The PDK used here is IHP SG13G2 with a modified .lib file: the timing, capacitance and power values were changed, while the .lef, .gds and wire RC files are unchanged. All results below are for the modified .lib, and differ from what the original PDK gives.

### src/rtl/serial_frame_tx_pkg.sv
// Shared definitions for the framed serial transmitter: state encoding,
// idle line level and the counter-width helper.
package serial_frame_tx_pkg;

  typedef enum logic [1:0] {
    IDLE  = 2'd0,
    START = 2'd1,
    DATA  = 2'd2,
    STOP  = 2'd3
  } tx_state_e;

  localparam logic LINE_IDLE = 1'b1;

  // Width needed to hold the values 0..n-1, never less than one bit.
  function automatic int cntWidth(input int n);
    return (n <= 1) ? 1 : $clog2(n);
  endfunction

endpackage

### src/rtl/serial_frame_tx_bit_period_counter.sv
// Bit-period timer: counts 0..DIV-1 and flags the last cycle of each period.
module bit_period_counter
  import serial_frame_tx_pkg::*;
#(
  parameter int DIV = 4
) (
  input  logic Clk,
  input  logic Reset,
  input  logic Clear,
  output logic Tick
);

  localparam int CW = cntWidth(DIV);
  localparam logic [CW-1:0] LAST = CW'(DIV - 1);

  logic [CW-1:0] count_q;
  logic [CW-1:0] count_d;

  // Restart the period on Clear so a new frame begins phase-aligned.
  always_comb begin
    count_d = count_q + CW'(1);
    if (Clear || (count_q == LAST)) begin
      count_d = '0;
    end
  end

  // Period counter register.
  always_ff @(posedge Clk or posedge Reset) begin
    if (Reset) begin
      count_q <= '0;
    end else begin
      count_q <= count_d;
    end
  end

  assign Tick = (count_q == LAST);

endmodule

### src/rtl/serial_frame_tx.sv
// Parallel-to-serial transmitter: start bit, WIDTH data bits LSB first,
// stop bit, each bit lasting DIV clock cycles. All outputs are registered.
module serial_frame_tx
  import serial_frame_tx_pkg::*;
#(
  parameter int WIDTH = 8,
  parameter int DIV   = 4
) (
  input  logic             Clk,
  input  logic             Reset,
  input  logic [WIDTH-1:0] D,
  input  logic             Load,
  output logic             Ready,
  output logic             Sout,
  output logic             Busy,
  output logic             Done
);

  localparam int BW = cntWidth(WIDTH);
  localparam logic [BW-1:0] LAST_BIT = BW'(WIDTH - 1);

  tx_state_e        state_q, state_d;
  logic [WIDTH-1:0] shift_q, shift_d;
  logic [BW-1:0]    bitCnt_q, bitCnt_d;
  logic             sout_q, sout_d;
  logic             ready_q, ready_d;
  logic             busy_q, busy_d;
  logic             done_q, done_d;
  logic             clear;
  logic             tick;

  bit_period_counter #(.DIV(DIV)) u_bitPeriod (
    .Clk   (Clk),
    .Reset (Reset),
    .Clear (clear),
    .Tick  (tick)
  );

  // Frame sequencing; output levels are derived from the next state so they land in registers.
  always_comb begin
    state_d  = state_q;
    shift_d  = shift_q;
    bitCnt_d = bitCnt_q;
    clear    = 1'b0;
    done_d   = 1'b0;
    case (state_q)
      IDLE: begin
        if (Load) begin
          state_d  = START;
          shift_d  = D;
          bitCnt_d = '0;
          clear    = 1'b1;
        end
      end
      START: begin
        if (tick) begin
          state_d = DATA;
        end
      end
      DATA: begin
        if (tick) begin
          shift_d = shift_q >> 1;
          if (bitCnt_q == LAST_BIT) begin
            state_d  = STOP;
            bitCnt_d = '0;
          end else begin
            bitCnt_d = bitCnt_q + BW'(1);
          end
        end
      end
      STOP: begin
        if (tick) begin
          state_d = IDLE;
          done_d  = 1'b1;
        end
      end
      default: state_d = IDLE;
    endcase

    case (state_d)
      START:   sout_d = ~LINE_IDLE;
      DATA:    sout_d = shift_d[0];
      default: sout_d = LINE_IDLE;
    endcase
    ready_d = (state_d == IDLE);
    busy_d  = ~ready_d;
  end

  // State, datapath and output registers; reset abandons any frame at once.
  always_ff @(posedge Clk or posedge Reset) begin
    if (Reset) begin
      state_q  <= IDLE;
      shift_q  <= '0;
      bitCnt_q <= '0;
      sout_q   <= LINE_IDLE;
      ready_q  <= 1'b1;
      busy_q   <= 1'b0;
      done_q   <= 1'b0;
    end else begin
      state_q  <= state_d;
      shift_q  <= shift_d;
      bitCnt_q <= bitCnt_d;
      sout_q   <= sout_d;
      ready_q  <= ready_d;
      busy_q   <= busy_d;
      done_q   <= done_d;
    end
  end

  assign Sout  = sout_q;
  assign Ready = ready_q;
  assign Busy  = busy_q;
  assign Done  = done_q;

endmodule

### config.mk
export PLATFORM = ihp-sg13g2
export DESIGN_NAME = serial_frame_tx
export DESIGN_NICKNAME = d
export VERILOG_FILES = /design/src/rtl/serial_frame_tx_pkg.sv /design/src/rtl/serial_frame_tx_bit_period_counter.sv /design/src/rtl/serial_frame_tx.sv
export SDC_FILE = /design/constraint.sdc
export NUM_CORES = 1
export LEC_CHECK = 0
export ABC_CLOCK_PERIOD_IN_PS = 1400
export BUFFER_PORTS_ARGS = -buffer_cell sg13g2_buf_4
export CAP_MARGIN = 15
export CELL_PAD_IN_SITES_DETAIL_PLACEMENT = 0
export CELL_PAD_IN_SITES_GLOBAL_PLACEMENT = 1
export CORE_AREA = 20 20 83 86
export DETAILED_ROUTE_END_ITERATION = 8
export DIE_AREA = 0 0 103 106
export LIB_FILES = /design/modified/sg13g2_stdcell_typ_1p20V_25C.lib
export PLACE_DENSITY = 0.73
export SLEW_MARGIN = 15
export SYNTH_ARGS = -nofsm -noshare
export SYNTH_HDL_FRONTEND = slang
export SYNTH_HIERARCHICAL = 1
export SYNTH_SLANG_ARGS = --single-unit
### constraint.sdc
create_clock -name Clk -period 1.4 [get_ports Clk]
set_input_delay 0.07 -clock Clk [delete_from_list [all_inputs] [get_ports Clk]]
set_output_delay 0.07 -clock Clk [all_outputs]
set_load 0.01 [all_outputs]
### ihp-sg13g2_excerpts/config.mk
# Some lines of ihp-sg13g2/config.mk
# The design's config.mk overrides what is set with ?=.
export DONT_USE_CELLS += \
sg13g2_lgcp_1 \
sg13g2_sighold \
sg13g2_slgcp_1 \
sg13g2_dfrbp_2
export MIN_ROUTING_LAYER    ?= Metal2
export MAX_ROUTING_LAYER    ?= Metal5
### ihp-sg13g2_excerpts/tech.lef
# Some lines of ihp-sg13g2/lef/sg13g2_tech.lef
LAYER Metal1
  TYPE ROUTING ;
  DIRECTION HORIZONTAL ;
  PITCH 0.42 ;
  WIDTH 0.16 ;
END Metal1
LAYER Metal2
  TYPE ROUTING ;
  DIRECTION VERTICAL ;
  PITCH 0.48 ;
  WIDTH 0.20 ;
END Metal2
LAYER Metal3
  TYPE ROUTING ;
  DIRECTION HORIZONTAL ;
  PITCH 0.42 ;
  WIDTH 0.20 ;
END Metal3
LAYER Metal4
  TYPE ROUTING ;
  DIRECTION VERTICAL ;
  PITCH 0.48 ;
  WIDTH 0.20 ;
END Metal4
LAYER Metal5
  TYPE ROUTING ;
  DIRECTION HORIZONTAL ;
  PITCH 0.42 ;
  WIDTH 0.20 ;
END Metal5
# Some lines of ihp-sg13g2/lef/sg13g2_stdcell.lef
SITE CoreSite
  CLASS CORE ;
  SIZE 0.48 BY 3.78 ;
END CoreSite
### ihp-sg13g2_excerpts/setRC.tcl
# Some lines of ihp-sg13g2/setRC.tcl
# Resistance in kohm and capacitance in pF, per um of wire. Final timing uses extracted values instead.
set_layer_rc -layer Metal2 -resistance 2.53519E-03 -capacitance 1.69121E-04
set_layer_rc -layer Metal3 -resistance 1.54329E-03 -capacitance 1.82832E-04
set_layer_rc -layer Metal4 -resistance 6.31424E-04 -capacitance 1.66454E-04
set_layer_rc -layer Metal5 -resistance 6.84051E-04 -capacitance 8.57431E-05
set_wire_rc -signal -resistance 2.07259E-03 -capacitance 1.73072E-04
set_wire_rc -clock -resistance 2.48603E-03 -capacitance 1.44812E-04
### ihp-sg13g2_excerpts/modified/cells.lib
/* modified .lib (not the original values) */
/* An excerpt, not the whole library; the values are the modified ones that the flow read. Cells:
   for some kinds of gate, the type with the most instances after synthesis (run 1). It also covers
   part of the worst setup path after layout (run 1). Delay tables are given for some arcs of that
   path, cut to the rows and columns near its slews and loads. Where several tables fit an arc's
   edges, the slowest sets its delay; tables that set no delay on this path are left out. Further
   tables are examples, with their first few index points only. Other cells, attributes and tables
   are omitted. */
/* /design/modified/sg13g2_stdcell_typ_1p20V_25C.lib (modified) */
library (sg13g2_stdcell_typ_1p20V_25C) {
  delay_model : table_lookup;
  capacitive_load_unit (1,pf);
  leakage_power_unit : "1pW";
  time_unit : "1ns";
  voltage_unit : "1V";
  nom_voltage : 1.2;
  power_lut_template (POWER_7x7ds1) {
    variable_1 : input_transition_time;
    variable_2 : total_output_net_capacitance;
  }
  lu_table_template (TIMING_DELAY_7x7ds1) {
    variable_1 : input_net_transition;
    variable_2 : total_output_net_capacitance;
  }
  power_lut_template (passive_POWER_7x1ds1) {
    variable_1 : input_transition_time;
  }
  cell (sg13g2_a21o_1) {
    area : 12.7008;
    pin (X) {
      direction : "output";
      function : "((A1*A2)+B1)";
      timing () {
        related_pin : "A2";
        timing_sense : positive_unate;
        timing_type : combinational;
        when : "!B1";
        cell_rise (TIMING_DELAY_7x7ds1) {
          index_1 ("0.0186, 0.0966, 0.174");
          index_2 ("0.001, 0.0234, 0.039");
          values ( \
            "0.09316, 0.170806, 0.219101", \
            "0.129702, 0.207814, 0.256106", \
            "0.156388, 0.235705, 0.284077" \
          );
        }
      }
    }
    pin (A1) {
      direction : "input";
      capacitance : 0.0034785;
    }
    pin (A2) {
      direction : "input";
      capacitance : 0.0035934;
    }
    pin (B1) {
      direction : "input";
      capacitance : 0.00336849;
    }
  }
  cell (sg13g2_a22oi_1) {
    area : 10.8486;
    cell_leakage_power : 144.42;
    pin (Y) {
      direction : "output";
      function : "!((A1*A2)+(B1*B2))";
      internal_power () {
        related_pin : "B2";
        rise_power (POWER_7x7ds1) {
          index_1 ("0.0186, 0.0966");
          index_2 ("0.001, 0.0234");
          values ( \
            "0.00183103, 0.00200393", \
            "0.00164366, 0.00184393" \
          );
        }
      }
    }
    pin (A1) {
      direction : "input";
      capacitance : 0.00397262;
    }
    pin (A2) {
      direction : "input";
      capacitance : 0.00396248;
    }
    pin (B1) {
      direction : "input";
      capacitance : 0.00388847;
    }
    pin (B2) {
      direction : "input";
      capacitance : 0.0038597;
    }
  }
  cell (sg13g2_and2_1) {
    area : 9.072;
    cell_leakage_power : 162.38;
    pin (X) {
      direction : "output";
      function : "(A*B)";
      timing () {
        related_pin : "B";
        timing_sense : positive_unate;
        timing_type : combinational;
        cell_rise (TIMING_DELAY_7x7ds1) {
          index_1 ("0.0186, 0.0966, 0.174");
          index_2 ("0.0234, 0.039");
          values ( \
            "0.150884, 0.197961", \
            "0.185127, 0.232265", \
            "0.209185, 0.256384" \
          );
        }
      }
    }
    pin (A) {
      direction : "input";
      capacitance : 0.00284767;
    }
    pin (B) {
      direction : "input";
      capacitance : 0.00284045;
    }
  }
  cell (sg13g2_buf_1) {
    area : 7.2576;
    pin (X) {
      direction : "output";
      function : "A";
      timing () {
        related_pin : "A";
        timing_sense : positive_unate;
        timing_type : combinational;
        cell_rise (TIMING_DELAY_7x7ds1) {
          index_1 ("0.0966, 0.174");
          index_2 ("0.001, 0.0234");
          values ( \
            "0.083804, 0.15072", \
            "0.104826, 0.172487" \
          );
        }
      }
    }
    pin (A) {
      direction : "input";
      capacitance : 0.00244446;
    }
  }
  cell (sg13g2_buf_16) {
    area : 45.36;
    cell_leakage_power : 2465.99;
    pin (X) {
      direction : "output";
      function : "A";
    }
    pin (A) {
      direction : "input";
      capacitance : 0.0184139;
    }
  }
  cell (sg13g2_dfrbpq_1) {
    area : 48.9888;
    cell_leakage_power : 694.302;
    pin (Q) {
      direction : "output";
      function : "IQ";
      timing () {
        related_pin : "CLK";
        timing_sense : non_unate;
        timing_type : rising_edge;
        cell_rise (TIMING_DELAY_7x7ds1) {
          index_1 ("0.0186, 0.0966");
          index_2 ("0.001, 0.0234, 0.039");
          values ( \
            "0.162564, 0.230418, 0.275467", \
            "0.201638, 0.27009, 0.315259" \
          );
        }
      }
    }
    pin (CLK) {
      direction : "input";
      capacitance : 0.00365598;
      internal_power () {
        rise_power (passive_POWER_7x1ds1) {
          index_1 ("0.0186, 0.0966, 0.174");
          values ( \
            "0.012041, 0.0116199, 0.0116487" \
          );
        }
      }
    }
    pin (D) {
      direction : "input";
      capacitance : 0.0018739;
    }
    pin (RESET_B) {
      direction : "input";
      capacitance : 0.00671439;
    }
    ff (IQ,IQN) {
      clear : "RESET_B'";
      clocked_on : "CLK";
      next_state : "D";
    }
  }
  cell (sg13g2_inv_1) {
    area : 5.4432;
    cell_leakage_power : 88.2045;
    pin (Y) {
      direction : "output";
      function : "!(A)";
      timing () {
        related_pin : "A";
        timing_sense : negative_unate;
        timing_type : combinational;
        cell_rise (TIMING_DELAY_7x7ds1) {
          index_1 ("0.0186, 0.0966, 0.174");
          index_2 ("0.001, 0.0234, 0.039");
          values ( \
            "0.0143953, 0.0594278, 0.0896959", \
            "0.0278834, 0.0891653, 0.120639", \
            "0.0346215, 0.112721, 0.147866" \
          );
        }
      }
    }
    pin (A) {
      direction : "input";
      capacitance : 0.00329757;
    }
  }
  cell (sg13g2_mux2_1) {
    area : 18.144;
    cell_leakage_power : 241.412;
    pin (X) {
      direction : "output";
      function : "(!S*A0)+(S*A1)";
      timing () {
        related_pin : "A0";
        timing_sense : positive_unate;
        timing_type : combinational;
        cell_rise (TIMING_DELAY_7x7ds1) {
          index_1 ("0.0186, 0.0966, 0.174");
          index_2 ("0.001, 0.0234");
          values ( \
            "0.0769849, 0.1458", \
            "0.111591, 0.18073", \
            "0.13514, 0.20515" \
          );
        }
      }
    }
    pin (A0) {
      direction : "input";
      capacitance : 0.00250249;
    }
    pin (A1) {
      direction : "input";
      capacitance : 0.00259615;
    }
    pin (S) {
      direction : "input";
      capacitance : 0.00454528;
    }
  }
  cell (sg13g2_nand2_1) {
    area : 7.2576;
    cell_leakage_power : 169.803;
    pin (Y) {
      direction : "output";
      function : "!(A*B)";
      internal_power () {
        related_pin : "B";
        rise_power (POWER_7x7ds1) {
          index_1 ("0.0186, 0.0966");
          index_2 ("0.001, 0.0234, 0.039");
          values ( \
            "0.00136189, 0.00146489, 0.00144766", \
            "0.00125538, 0.00136985, 0.00137348" \
          );
        }
      }
    }
    pin (A) {
      direction : "input";
      capacitance : 0.00274163;
    }
    pin (B) {
      direction : "input";
      capacitance : 0.00282921;
    }
  }
  cell (sg13g2_nand2b_1) {
    area : 9.072;
    pin (Y) {
      direction : "output";
      function : "!(!A_N*B)";
      timing () {
        related_pin : "B";
        timing_sense : negative_unate;
        timing_type : combinational;
        cell_fall (TIMING_DELAY_7x7ds1) {
          index_1 ("0.0186, 0.0966");
          index_2 ("0.001, 0.0234");
          values ( \
            "0.0333128, 0.116605", \
            "0.0538288, 0.14781" \
          );
        }
      }
    }
    pin (A_N) {
      direction : "input";
      capacitance : 0.00213007;
    }
    pin (B) {
      direction : "input";
      capacitance : 0.0028741;
    }
  }
  cell (sg13g2_nor2_1) {
    area : 7.2576;
    cell_leakage_power : 116.093;
    pin (Y) {
      direction : "output";
      function : "!(A+B)";
      timing () {
        related_pin : "A";
        timing_sense : negative_unate;
        timing_type : combinational;
        cell_rise (TIMING_DELAY_7x7ds1) {
          index_1 ("0.0186, 0.0966");
          index_2 ("0.001, 0.0234, 0.039");
          values ( \
            "0.0310414, 0.127959, 0.194395", \
            "0.0485518, 0.15099, 0.21765" \
          );
        }
      }
    }
    pin (A) {
      direction : "input";
      capacitance : 0.00273661;
    }
    pin (B) {
      direction : "input";
      capacitance : 0.00262715;
    }
  }
  cell (sg13g2_o21ai_1) {
    area : 9.072;
    cell_leakage_power : 177.296;
    pin (Y) {
      direction : "output";
      function : "!((A1+A2)*B1)";
      timing () {
        related_pin : "A2";
        timing_sense : negative_unate;
        timing_type : combinational;
        cell_rise (TIMING_DELAY_7x7ds1) {
          index_1 ("0.0186, 0.0966, 0.174");
          index_2 ("0.001, 0.0234");
          values ( \
            "0.0584838, 0.216364", \
            "0.0878974, 0.251992", \
            "0.108542, 0.286795" \
          );
        }
      }
    }
    pin (A1) {
      direction : "input";
      capacitance : 0.00374242;
    }
    pin (A2) {
      direction : "input";
      capacitance : 0.00370807;
    }
    pin (B1) {
      direction : "input";
      capacitance : 0.00356269;
    }
  }
  cell (sg13g2_or2_1) {
    area : 9.072;
    cell_leakage_power : 147.066;
    pin (X) {
      direction : "output";
      function : "(A+B)";
      timing () {
        related_pin : "A";
        timing_sense : positive_unate;
        timing_type : combinational;
        cell_rise (TIMING_DELAY_7x7ds1) {
          index_1 ("0.0186, 0.0966");
          index_2 ("0.001, 0.0234, 0.039");
          values ( \
            "0.055803, 0.121118, 0.164116", \
            "0.0925951, 0.158428, 0.201479" \
          );
        }
      }
    }
    pin (A) {
      direction : "input";
      capacitance : 0.00323406;
    }
    pin (B) {
      direction : "input";
      capacitance : 0.00300923;
    }
  }
  cell (sg13g2_xnor2_1) {
    area : 14.5152;
    cell_leakage_power : 245.406;
    pin (Y) {
      direction : "output";
      function : "!(A^B)";
      timing () {
        related_pin : "A";
        timing_sense : non_unate;
        timing_type : combinational;
        cell_rise (TIMING_DELAY_7x7ds1) {
          index_1 ("0.0186, 0.0966");
          index_2 ("0.001, 0.0234");
          values ( \
            "0.0364454, 0.124898", \
            "0.0548983, 0.146451" \
          );
        }
      }
    }
    pin (A) {
      direction : "input";
      capacitance : 0.00719589;
    }
    pin (B) {
      direction : "input";
      capacitance : 0.00651304;
    }
  }
}
(results with the modified .lib)
## Cells and area after synthesis (run 1), for the excerpt's cell types

Cells by type:

| cell | count | area (µm²) |
|---|---|---|
| dfrbpq_1 | 19 | 930.8 |
| nand2_1 | 13 | 94.3 |
| a22oi_1 | 12 | 130.2 |
| inv_1 | 11 | 59.9 |
| mux2_1 | 4 | 72.6 |
| o21ai_1 | 4 | 36.3 |
| and2_1 | 3 | 27.2 |
| nand2b_1 | 3 | 27.2 |
| nor2_1 | 3 | 21.8 |
| buf_16 | 1 | 45.4 |
| xnor2_1 | 1 | 14.5 |
| a21o_1 | 1 | 12.7 |
| or2_1 | 1 | 9.1 |
| buf_1 | 1 | 7.3 |
| other types (12) | 14 | 168.7 |
| total | 91 | 1657.9 |

## Cell delays on the worst setup path of the routed design (run 1)

Loads are pin plus wire capacitance. Wire resistance can move a delay away from a plain table lookup.

| start of the path | value |
|---|---|
| kind | register -> register |
| clock arrival at the launching flip-flop | 0.1994 ns |

Arc by arc:

| cell | arc | edge in and out | wire delay to the input (ns) | input slew (ns) | fanout | load capacitance (pF) | cell delay (ns) |
|---|---|---|---|---|---|---|---|
| dfrbpq_1 | CLK->Q | rise->rise | 0.0000 | 0.0674 | 3 | 0.0147 | 0.2286 |
| and2_1 | B->X | rise->rise | 0.0001 | 0.0709 | 7 | 0.0255 | 0.1802 |
| buf_1 | A->X | rise->rise | 0.0002 | 0.1204 | 4 | 0.0172 | 0.1387 |
| nand2b_1 | B->Y | rise->fall | 0.0002 | 0.0798 | 2 | 0.0092 | 0.0829 |
| o21ai_1 | A2->Y | fall->rise | 0.0001 | 0.0612 | 1 | 0.0048 | 0.1022 |
| a21o_1 | A2->X | rise->rise | 0.0000 | 0.0873 | 1 | 0.0039 | 0.1354 |
| mux2_1 | A0->X | rise->rise | 0.0000 | 0.0368 | 1 | 0.0026 | 0.0901 |

| at the end point | value |
|---|---|
| data arrival time | 1.1581 ns |
| required time | 1.4832 ns |
| slack | 0.3250 ns |

(results with the modified .lib)
==> results of run 1 <==
cell families (layout without fill, tap and decap cells):
kind of cell / Yosys count / count (layout)
and+or+nand+nor: 33 / 33
DFF: 19 / 19
AOI/OAI and AO/OA: 18 / 18
buffers and inverters: 15 / 38
muxes: 4 / 4
xor gates and xnor gates: 2 / 2
cells in the mapped netlist, types with 2 or more instances:
cell type and count:
inv_1 11, dfrbpq_1 19, nand2b_1 3, nand2_1 13, nor2_1 3, nor2b_1 2, nor2_2 2, o21ai_1 4
a22oi_1 12, and2_1 3, mux2_1 4
path summary, 6_finish.rpt:
path                                             startpoint  slack, ns                          endpoint  cells past startpoint
setup reg to reg           u_bitPeriod/count_q[0]$_DFF_PP0_       0.33                    Sout$_DFF_PP1_                      6
min in group asynchronous                             Reset       0.07           bitCnt_q[2]$_DFFE_PP0P_                      2
max in group asynchronous                             Reset       0.96            shift_q[1]$_DFFE_PP0P_                      3
hold / removal                                         D[5]       0.06            shift_q[5]$_DFFE_PP0P_                      3
hold reg to reg            u_bitPeriod/count_q[0]$_DFF_PP0_       0.29  u_bitPeriod/count_q[0]$_DFF_PP0_                      1
setup / recovery           u_bitPeriod/count_q[0]$_DFF_PP0_       0.33                    Sout$_DFF_PP1_                      6
metal layers:
layer | up-vias | track usage, %
Metal5 | - | 0
Metal4 | 0 | 0
Metal3 | 8 | 6.48
Metal2 | 323 | 9.24
Metal1 | 364 | -
metrics by stage:
stage | instances | util, %
after floorplan | 91 | -
after global placement | 108 | 48.3
after detailed placement | 108 | 48.3
after CTS | 114 | 49.9
after global routing | 114 | 49.9
final | 114 | 49.9
cell type report:
| class | instances | area (um2) |
|---|---|---|
| clock buffers | 6 | 59.9 |
| fillers | 233 | 1890 |
| inverters | 11 | 59.9 |
| multi-input cells | 57 | 577 |
| flip-flops and latches | 19 | 931 |
| repair buffers | 21 | 254 |
registers in the layout, indices dropped and copies added, names as in the netlist:
signal and flops:
bitCnt_q 3, shift_q 8, state_q 2, Ready 1
Done 1, Busy 1, u_bitPeriod/count_q 2, Sout 1
tightest hold or removal path: stages:
cell	delay, ns
buf_4	0.06
a22oi_1	0.06
nand2_1	0.04
report_power, final:
part	switching (mW)	internal, mW
Sequential	0.121	1.17
Clock	0.135	0.102
Combinational	0.277	0.242
Total	0.532	1.51
==> results.json, run 1 <==
{
  "status": "completed",
  "synth_top_area_share_pct": 56.1,
  "drc": 0,
  "tightest_slew_ns": 0.417,
  "worstPathMaxFanout": 7,
  "synth_ff_type": "dfrbpq_1",
  "crit_type": "flop to flop",
  "dieArea_um2": 10900,
  "path_cells": "and2_1 > buf_1 > nand2b_1 > o21ai_1 > a21o_1 > mux2_1",
  "port_buffers": 14,
  "rsz0062_at_grt": "false",
  "clk_path_buf_depth": 2,
  "fin_nets": 126,
  "wl_metal4_um": 44,
  "synth_compound_area_share_pct": 11.4,
  "final_common_cell": "dfrbpq_1",
  "netlist_instances": 91,
  "worstSetupStartpointType": "flop",
  "numCtsBuffers": 5,
  "drt-total-wl_mm": 2.55,
  "grt_pass1_wl_mm": 4.31,
  "finalSetupViolations": 0,
  "ys_warn_count": 4,
  "period_minus_slack_ns": 1.07,
  "p_total_mw": 2.04,
  "drv_fanout": 0,
  "insertion_delay_ns": 0.20,
  "cp.arrival_ns": 1.16,
  "synthTopCellsByArea": "dfrbpq_1 56%, a22oi_1 7.9%, nand2_1 5.7%",
  "core-area_um2": 3770,
  "synth_comb_area_leader": "simple AND/OR/NAND/NOR gates",
  "finalCritPeriodShare_pct": 76.8,
  "place_congestion": 0.495,
  "synth_xor_area_share_pct": 1.75,
  "wl_metal3_mm": 1.23,
  "vias": 695,
  "required_ns": 1.48,
  "via_per_inst": 6.10,
  "fin_hold_ws_ns": 0.0577,
  "rows": 16,
  "wl_per_cell_um": 22.4,
  "yosys_register_bits": 19,
  "grt_max_degree": 9,
  "tritoncts": "done",
  "relSlewSlack_pct": 83.4,
  "p_per_area_nw_per_um2": 1090,
  "die_w_um": 103,
  "drt_pass1_iterations": 4,
  "drv_slew": 0,
  "dr.max_layer_used": "Metal4",
  "cts.clk_slew.worst_paths_ns": 0.07,
  "postCtsHoldBufs": 0,
  "hold_class": "input port to flop",
  "antenna_found_initial": 0,
  "synth-seq-area-share_pct": 56.1,
  "drv_cap": 0,
  "clockRootBuffer": "buf_2",
  "setup-tns-final_ns": 0,
  "drt-metal2-wl_mm": 1.28,
  "ant_nets": 0,
  "grt_overflow": 0,
  "muxShareOfSynthArea_pct": 4.38,
  "cts_setup_buffers": 0,
  "synth_fp_nets": 102,
  "grt.total_usage_pct": 3.83,
  "cp-end-kind": "flop",
  "die_y_um": 106,
  "yosysUniqueCellTypes": 26,
  "post-dp-hpwl_mm": 1.94,
  "grt_pass1_vias": 699,
  "syn_avg_cell_area_um2": 18.2,
  "synth_top_area_cell": "dfrbpq_1",
  "cts_resized": 0,
  "layout_common_cells": "19 x dfrbpq_1, 15 x buf_4, 13 x nand2_1",
  "cts_num_sinks": 19,
  "layout-drive-gt1-share_pct": 20.2,
  "initial_core_util_pct": 43.9,
  "synthSimpleGateAreaFrac_pct": 17.3,
  "syn_to_final_growth_pct": 13.5,
  "drtIter0Drc": 23,
  "p_leak_nw": 148,
  "cp_slowest_cell": "dfrbpq_1",
  "dp_worst_setup_slack_ns": 0.354,
  "h-tree-depth": 2,
  "ir_drop_v": 0.00478,
  "fmax_mhz": 930,
  "num_io_pins": 15,
  "slowest_delay_ns": 0.23,
  "path_buf_inv": 1,
  "timing.final.ws_setup_ns": 0.325,
  "cpLargestDelayFamily": "simple AND/OR/NAND/NOR gates",
  "finalInstanceArea_um2": 1880,
  "hold_viol": 0,
  "synth_area_um2": 1660,
  "nWellTaps": 0,
  "finClkSkew_ns": 0.00297,
  "dpl-instance-area_um2": 1820,
  "diodes": 0
}
Power figures use the tool's default switching activity.
==> run 2: changes to the inputs <==
--- a/config.mk
+++ b/config.mk
@@ -5,16 +5,16 @@
 export SDC_FILE = /design/constraint.sdc
 export NUM_CORES = 1
 export LEC_CHECK = 0
-export ABC_CLOCK_PERIOD_IN_PS = 1400
+export ABC_CLOCK_PERIOD_IN_PS = 900
 export BUFFER_PORTS_ARGS = -buffer_cell sg13g2_buf_4
 export CAP_MARGIN = 15
 export CELL_PAD_IN_SITES_DETAIL_PLACEMENT = 0
 export CELL_PAD_IN_SITES_GLOBAL_PLACEMENT = 1
-export CORE_AREA = 20 20 83 86
+export CORE_MARGIN = 20
+export CORE_UTILIZATION = 40
 export DETAILED_ROUTE_END_ITERATION = 8
-export DIE_AREA = 0 0 103 106
 export LIB_FILES = /design/modified/sg13g2_stdcell_typ_1p20V_25C.lib
-export PLACE_DENSITY = 0.73
+export PLACE_DENSITY = 0.72
 export SLEW_MARGIN = 15
 export SYNTH_ARGS = -nofsm -noshare
 export SYNTH_HDL_FRONTEND = slang
==> constraint.sdc (replaced) <==
create_clock -name Clk -period 0.9 [get_ports Clk]
set_input_delay 0.045 -clock Clk [delete_from_list [all_inputs] [get_ports Clk]]
set_output_delay 0.045 -clock Clk [all_outputs]
set_load 0.01 [all_outputs]
(results with the modified .lib)
==> results.json, run 2 (synthesized netlist as in run 1, its figures left out) <==
{
  "layout-drive-gt1-share_pct": 26.7,
  "postCtsHoldBufs": 0,
  "rsz0062_at_grt": "true",
  "metal3_usage_pct": 6.36,
  "hold_viol": 0,
  "insertion_delay_ns": 0.20,
  "drc": 0,
  "final_common_cell": "dfrbpq_1",
  "num_io_pins": 15,
  "cp.depth": 6,
  "r2r_end": "Sout$_DFF_PP1_",
  "reg2reg_depth": 6,
  "finalSetupViolations": 0,
  "p_total_mw": 3.31,
  "grt_pass1_wl_mm": 4.23,
  "startpoint": "u_bitPeriod/count_q[0]$_DFF_PP0_",
  "cp-end-kind": "flop",
  "clockRootBuffer": "buf_2",
  "grt_pass1_vias": 719,
  "r2r_start": "u_bitPeriod/count_q[0]$_DFF_PP0_",
  "grt_max_degree": 9,
  "path_buf_inv": 1,
  "fillers": 227,
  "instances_no_fill": 120,
  "ant_nets": 0,
  "timing.final.ws_setup_ns": 0.00471,
  "rrSetupSlack_ns": 0.005,
  "slowest_delay_ns": 0.20,
  "initial_core_util_pct": 43.0,
  "place_inst": 113,
  "core-area_um2": 3860,
  "antenna_found_initial": 0,
  "place_congestion": 0.494,
  "via_per_inst": 5.46,
  "tritoncts": "done",
  "grt.busiest_layer": "Metal2",
  "vias": 655,
  "required_ns": 0.99,
  "die_y_um": 104,
  "rows": 16,
  "setup-tns-final_ns": 0,
  "cpLargestDelayFamily": "simple AND/OR/NAND/NOR gates",
  "dieArea_um2": 10900,
  "endpoint": "Sout$_DFF_PP1_",
  "relSlewSlack_pct": 93.9,
  "finalCritPeriodShare_pct": 99.5,
  "p_per_area_nw_per_um2": 1680,
  "largest_register_ffs": 8,
  "worstPathMaxFanout": 5,
  "numCtsBuffers": 5,
  "p_leak_nw": 152,
  "diodes": 0,
  "drt_pass1_iterations": 4,
  "fin_nets": 132,
  "status": "completed",
  "cts_num_sinks": 19,
  "hold_depth": 3,
  "port_buffers": 14,
  "period_minus_slack_ns": 0.895,
  "path_cells": "and2_2 > buf_2 > or2_1 > o21ai_1 > a21o_1 > mux2_1",
  "die_w_um": 104,
  "grt_overflow": 0,
  "drtIter0Drc": 26,
  "tightest_slew_ns": 0.153,
  "dp_worst_setup_slack_ns": -0.00253,
  "cts.clk_slew.worst_paths_ns": 0.07,
  "drv_cap": 0,
  "grt.total_usage_pct": 3.70,
  "nWellTaps": 0,
  "finClkSkew_ns": 0.00214,
  "wl_per_cell_um": 21.1,
  "reg_top3": "shift_q x8, bitCnt_q x3",
  "drv_fanout": 0,
  "fin_hold_ws_ns": 0.0332,
  "post-dp-hpwl_mm": 1.94,
  "ir_drop_v": 0.0115,
  "worstSetupStartpointType": "flop",
  "syn_to_final_growth_pct": 18.8,
  "grtUsagemetal4_pct": 0,
  "drt-total-wl_mm": 2.53,
  "regMostFlops": "shift_q",
  "hold_class": "input port to flop",
  "crit_type": "flop to flop",
  "fmax_mhz": 1120,
  "grt_util_metal2_pct": 8.74,
  "drv_slew": 0,
  "layout_common_cells": "19 x dfrbpq_1, 15 x buf_4, 13 x nand2_1",
  "h-tree-depth": 2,
  "cp_slowest_cell": "dfrbpq_1",
  "cp.arrival_ns": 0.98,
  "clk_path_buf_depth": 2
}
run 2: layout make-up:
type / instances / area, um2 / share of cell area (%)
multi-input cells: 57 / 581 / 29.5
clock buffers: 6 / 59.9 / 3.04
flip-flops and latches: 19 / 931 / 47.2
inverters: 11 / 59.9 / 3.04
repair buffers: 27 / 339 / 17.2
run 2: layer usage:
layer   vias to the layer above  wire (um)
Metal2                      276       1300
Metal1                      377          -
Metal5                        -          0
Metal4                        0         15
Metal3                        2       1210
run 2: worst min path at each step:
| stage | start | end |
|---|---|---|
| after global placement | D[6] | shift_q[6]$_DFFE_PP0P_ |
| after detailed placement | D[2] | shift_q[2]$_DFFE_PP0P_ |
| after CTS | D[7] | shift_q[7]$_DFFE_PP0P_ |
| after global routing | D[2] | shift_q[2]$_DFFE_PP0P_ |
| after floorplan | Load | Busy$_DFF_PP0_ |
| final | D[4] | shift_q[4]$_DFFE_PP0P_ |
run 2: stage by stage:
step	util (%)	area, um2
after global routing	51.0	1970
final	51.0	1970
after floorplan	-	1660
after detailed placement	49.1	1900
after global placement	49.1	1900
after CTS	51.0	1970
run 2: power by group:
group / switching (mW) / internal (mW)
sequential: 0.166 / 1.82
clock: 0.206 / 0.158
combinational: 0.475 / 0.484
run 2: what timing repair did:
item	CTS	global route
endpoints found under the setup margin	8	11
gates resized for setup	3	1
setup buffers	1	0
pin swaps	3	3
hold endpoints to repair	0	0
run 2: worst min-delay path: cells and delay by family:
kind	cells	cell delay, ns
buffers and inverters	1	0.06
AOI/OAI and AO/OA	1	0.06
and+or+nand+nor	1	0.04
==> run 3: changes to the inputs <==
--- a/config.mk
+++ b/config.mk
@@ -13,8 +13,10 @@
 export CORE_MARGIN = 20
 export CORE_UTILIZATION = 40
 export DETAILED_ROUTE_END_ITERATION = 8
+export GPL_TIMING_DRIVEN = 1
 export LIB_FILES = /design/modified/sg13g2_stdcell_typ_1p20V_25C.lib
 export PLACE_DENSITY = 0.72
+export REMOVE_ABC_BUFFERS = 1
 export SLEW_MARGIN = 15
 export SYNTH_ARGS = -nofsm -noshare
 export SYNTH_HDL_FRONTEND = slang
(results with the modified .lib)
==> results.json, run 3 (synthesized netlist as in run 1, its figures left out) <==
{
  "regArea_um2": 933,
  "cp.arrival_ns": 1.02,
  "cpLargestDelayFamily": "simple AND/OR/NAND/NOR gates",
  "insertion_delay_ns": 0.21,
  "multi_input_area_um2": 581,
  "via_per_inst": 5.58,
  "timing.final.ws_setup_ns": -0.0173,
  "cts_num_sinks": 19,
  "fin_nets": 137,
  "drv_cap": 0,
  "wl_metal4_um": 7,
  "numCtsBuffers": 5,
  "place_congestion": 0.473,
  "clockPowerShare_pct": 11.2,
  "nWellTaps": 0,
  "slowest_delay_ns": 0.21,
  "finalSetupViolations": 2,
  "wl_per_cell_um": 20.1,
  "num_io_pins": 15,
  "grt.total_usage_pct": 3.65,
  "diodes": 0,
  "grtUsagemetal4_pct": 0,
  "core-area_um2": 3860,
  "largest_register_ffs": 8,
  "grt.busiest_layer": "Metal2",
  "drtIter0Drc": 29,
  "r2r_start": "u_bitPeriod/count_q[1]$_DFF_PP0_",
  "grt_pass1_vias": 733,
  "drv_slew": 0,
  "period_minus_slack_ns": 0.917,
  "power_switching_mw": 0.866,
  "finalCritPeriodShare_pct": 102,
  "wl_metal3_mm": 1.16,
  "die_w_um": 104,
  "intPower_mw": 2.48,
  "grt_util_metal2_pct": 8.60,
  "port_buffers": 14,
  "drc": 0,
  "required_ns": 1.00,
  "worstSetupStartpointType": "flop",
  "cts.clk_slew.worst_paths_ns": 0.07,
  "seqPwrFrac_pct": 59.5,
  "grt_overflow": 0,
  "p_leak_nw": 151,
  "initial_core_util_pct": 43.0,
  "grt_pass1_wl_mm": 4.17,
  "syn_to_final_growth_pct": 21.4,
  "drt-metal2-wl_mm": 1.34,
  "drt_pass1_iterations": 4,
  "p_per_area_nw_per_um2": 1660,
  "worstPathMaxFanout": 5,
  "ir_drop_v": 0.00964,
  "die_y_um": 104,
  "p_comb_share_pct": 29.3,
  "layout_common_cells": "18 x dfrbpq_1, 16 x buf_4, 13 x nand2_1",
  "setup-tns-final_ns": -0.0210,
  "violations": "negative setup slack",
  "hold_path.startpoint": "D[7]",
  "drv_fanout": 0,
  "tritoncts": "done",
  "startpoint": "u_bitPeriod/count_q[1]$_DFF_PP0_",
  "tightest_slew_ns": 0.171,
  "cp_slowest_cell": "dfrbpq_1",
  "regMostFlops": "shift_q",
  "drt-total-wl_mm": 2.51,
  "clk_path_buf_depth": 2,
  "metal3_usage_pct": 6.30,
  "final_common_cell": "dfrbpq_1",
  "path_cells": "and2_2 > and2_1 > nand4_1 > nand3b_1 > mux2_1",
  "post-dp-hpwl_mm": 1.92,
  "clockRootBuffer": "buf_2",
  "fmax_mhz": 1090,
  "crit_type": "flop to flop",
  "grt_max_degree": 9,
  "fillers": 229,
  "dp_worst_setup_slack_ns": -0.0390,
  "hold_viol": 0,
  "vias": 697,
  "hold_class": "input port to flop",
  "dieArea_um2": 10900,
  "rsz0062_at_grt": "true",
  "swShare_pct": 25.9,
  "status": "finished with violations",
  "relSlewSlack_pct": 93.2,
  "rows": 16,
  "layout-drive-gt1-share_pct": 24.8,
  "h-tree-depth": 2,
  "reg_top3": "shift_q x8, bitCnt_q x3",
  "antenna_found_initial": 0,
  "path_buf_inv": 0,
  "finish.utilization_pct": 52.2,
  "ant_nets": 0,
  "finClkSkew_ns": 0.0104,
  "cp-end-kind": "flop"
}
[run 3: power groups by stage]
stage,clock network (mW),logic [mW],registers [mW]
3_5_place_dp,0,0.910,2.01
5_1_grt,0.426,1.10,2.02
3_3_place_gp,0,0.891,2.01
2_1_floorplan,0,0.522,2.01
4_1_cts,0.386,0.933,1.99
6_report,0.374,0.980,1.99
[run 3: worst paths after layout]
path	to	slack (ns)	depth (start not counted)
min in group asynchronous	u_bitPeriod/count_q[1]$_DFF_PP0_	0.05	2
min reg2reg	shift_q[3]$_DFFE_PP0P_	0.30	2
max reg2reg	Sout$_DFF_PP1_	-0.02	5
max	Sout$_DFF_PP1_	-0.02	5
max in group asynchronous	Busy$_DFF_PP0_	0.53	3
min	shift_q[7]$_DFFE_PP0P_	0.03	3
[run 3: area by class of cell]
cell class,instances,area share (%)
clock buffer,6,2.97
sequential,19,46.3
inverter,11,2.97
timing repair buffer,32,18.9
multi-input combinational,57,28.8
[run 3: stage by stage]
step | cell area, um2 | hold slack, ns | cells | total power [mW]
floorplan | 1570 | 0.170 | 87 | 2.54
global placement | 1890 | 0.240 | 115 | 2.90
detailed placement | 1890 | 0.244 | 115 | 2.92
CTS | 1960 | 0.0144 | 122 | 3.31
global route | 2010 | 0.00236 | 125 | 3.55
finish | 2010 | 0.0297 | 125 | 3.35
[run 3: timing repair]
item | in CTS | in global routing
gates resized for setup | 2 | 3
setup buffers | 1 | 1
setup endpoints to repair | 9 | 11
pin swaps | 2 | 5
hold endpoints to repair | 0 | 2
hold buffers | 0 | 2
[run 3: worst reg2reg max path: cells and delay by family, from the launching register on]
| family | cells | stage delay [ns] |
|---|---|---|
| AND/OR/NAND/NOR | 4 | 0.44 |
| flip-flops | 1 | 0.21 |
| multiplexers | 1 | 0.16 |
[run 3: per-layer routing]
layer / up-vias / part of all wire (%)
Metal5: - / 0
Metal4: 0 / 0.28
Metal3: 2 / 46
Metal2: 309 / 53
Metal1: 386 / -
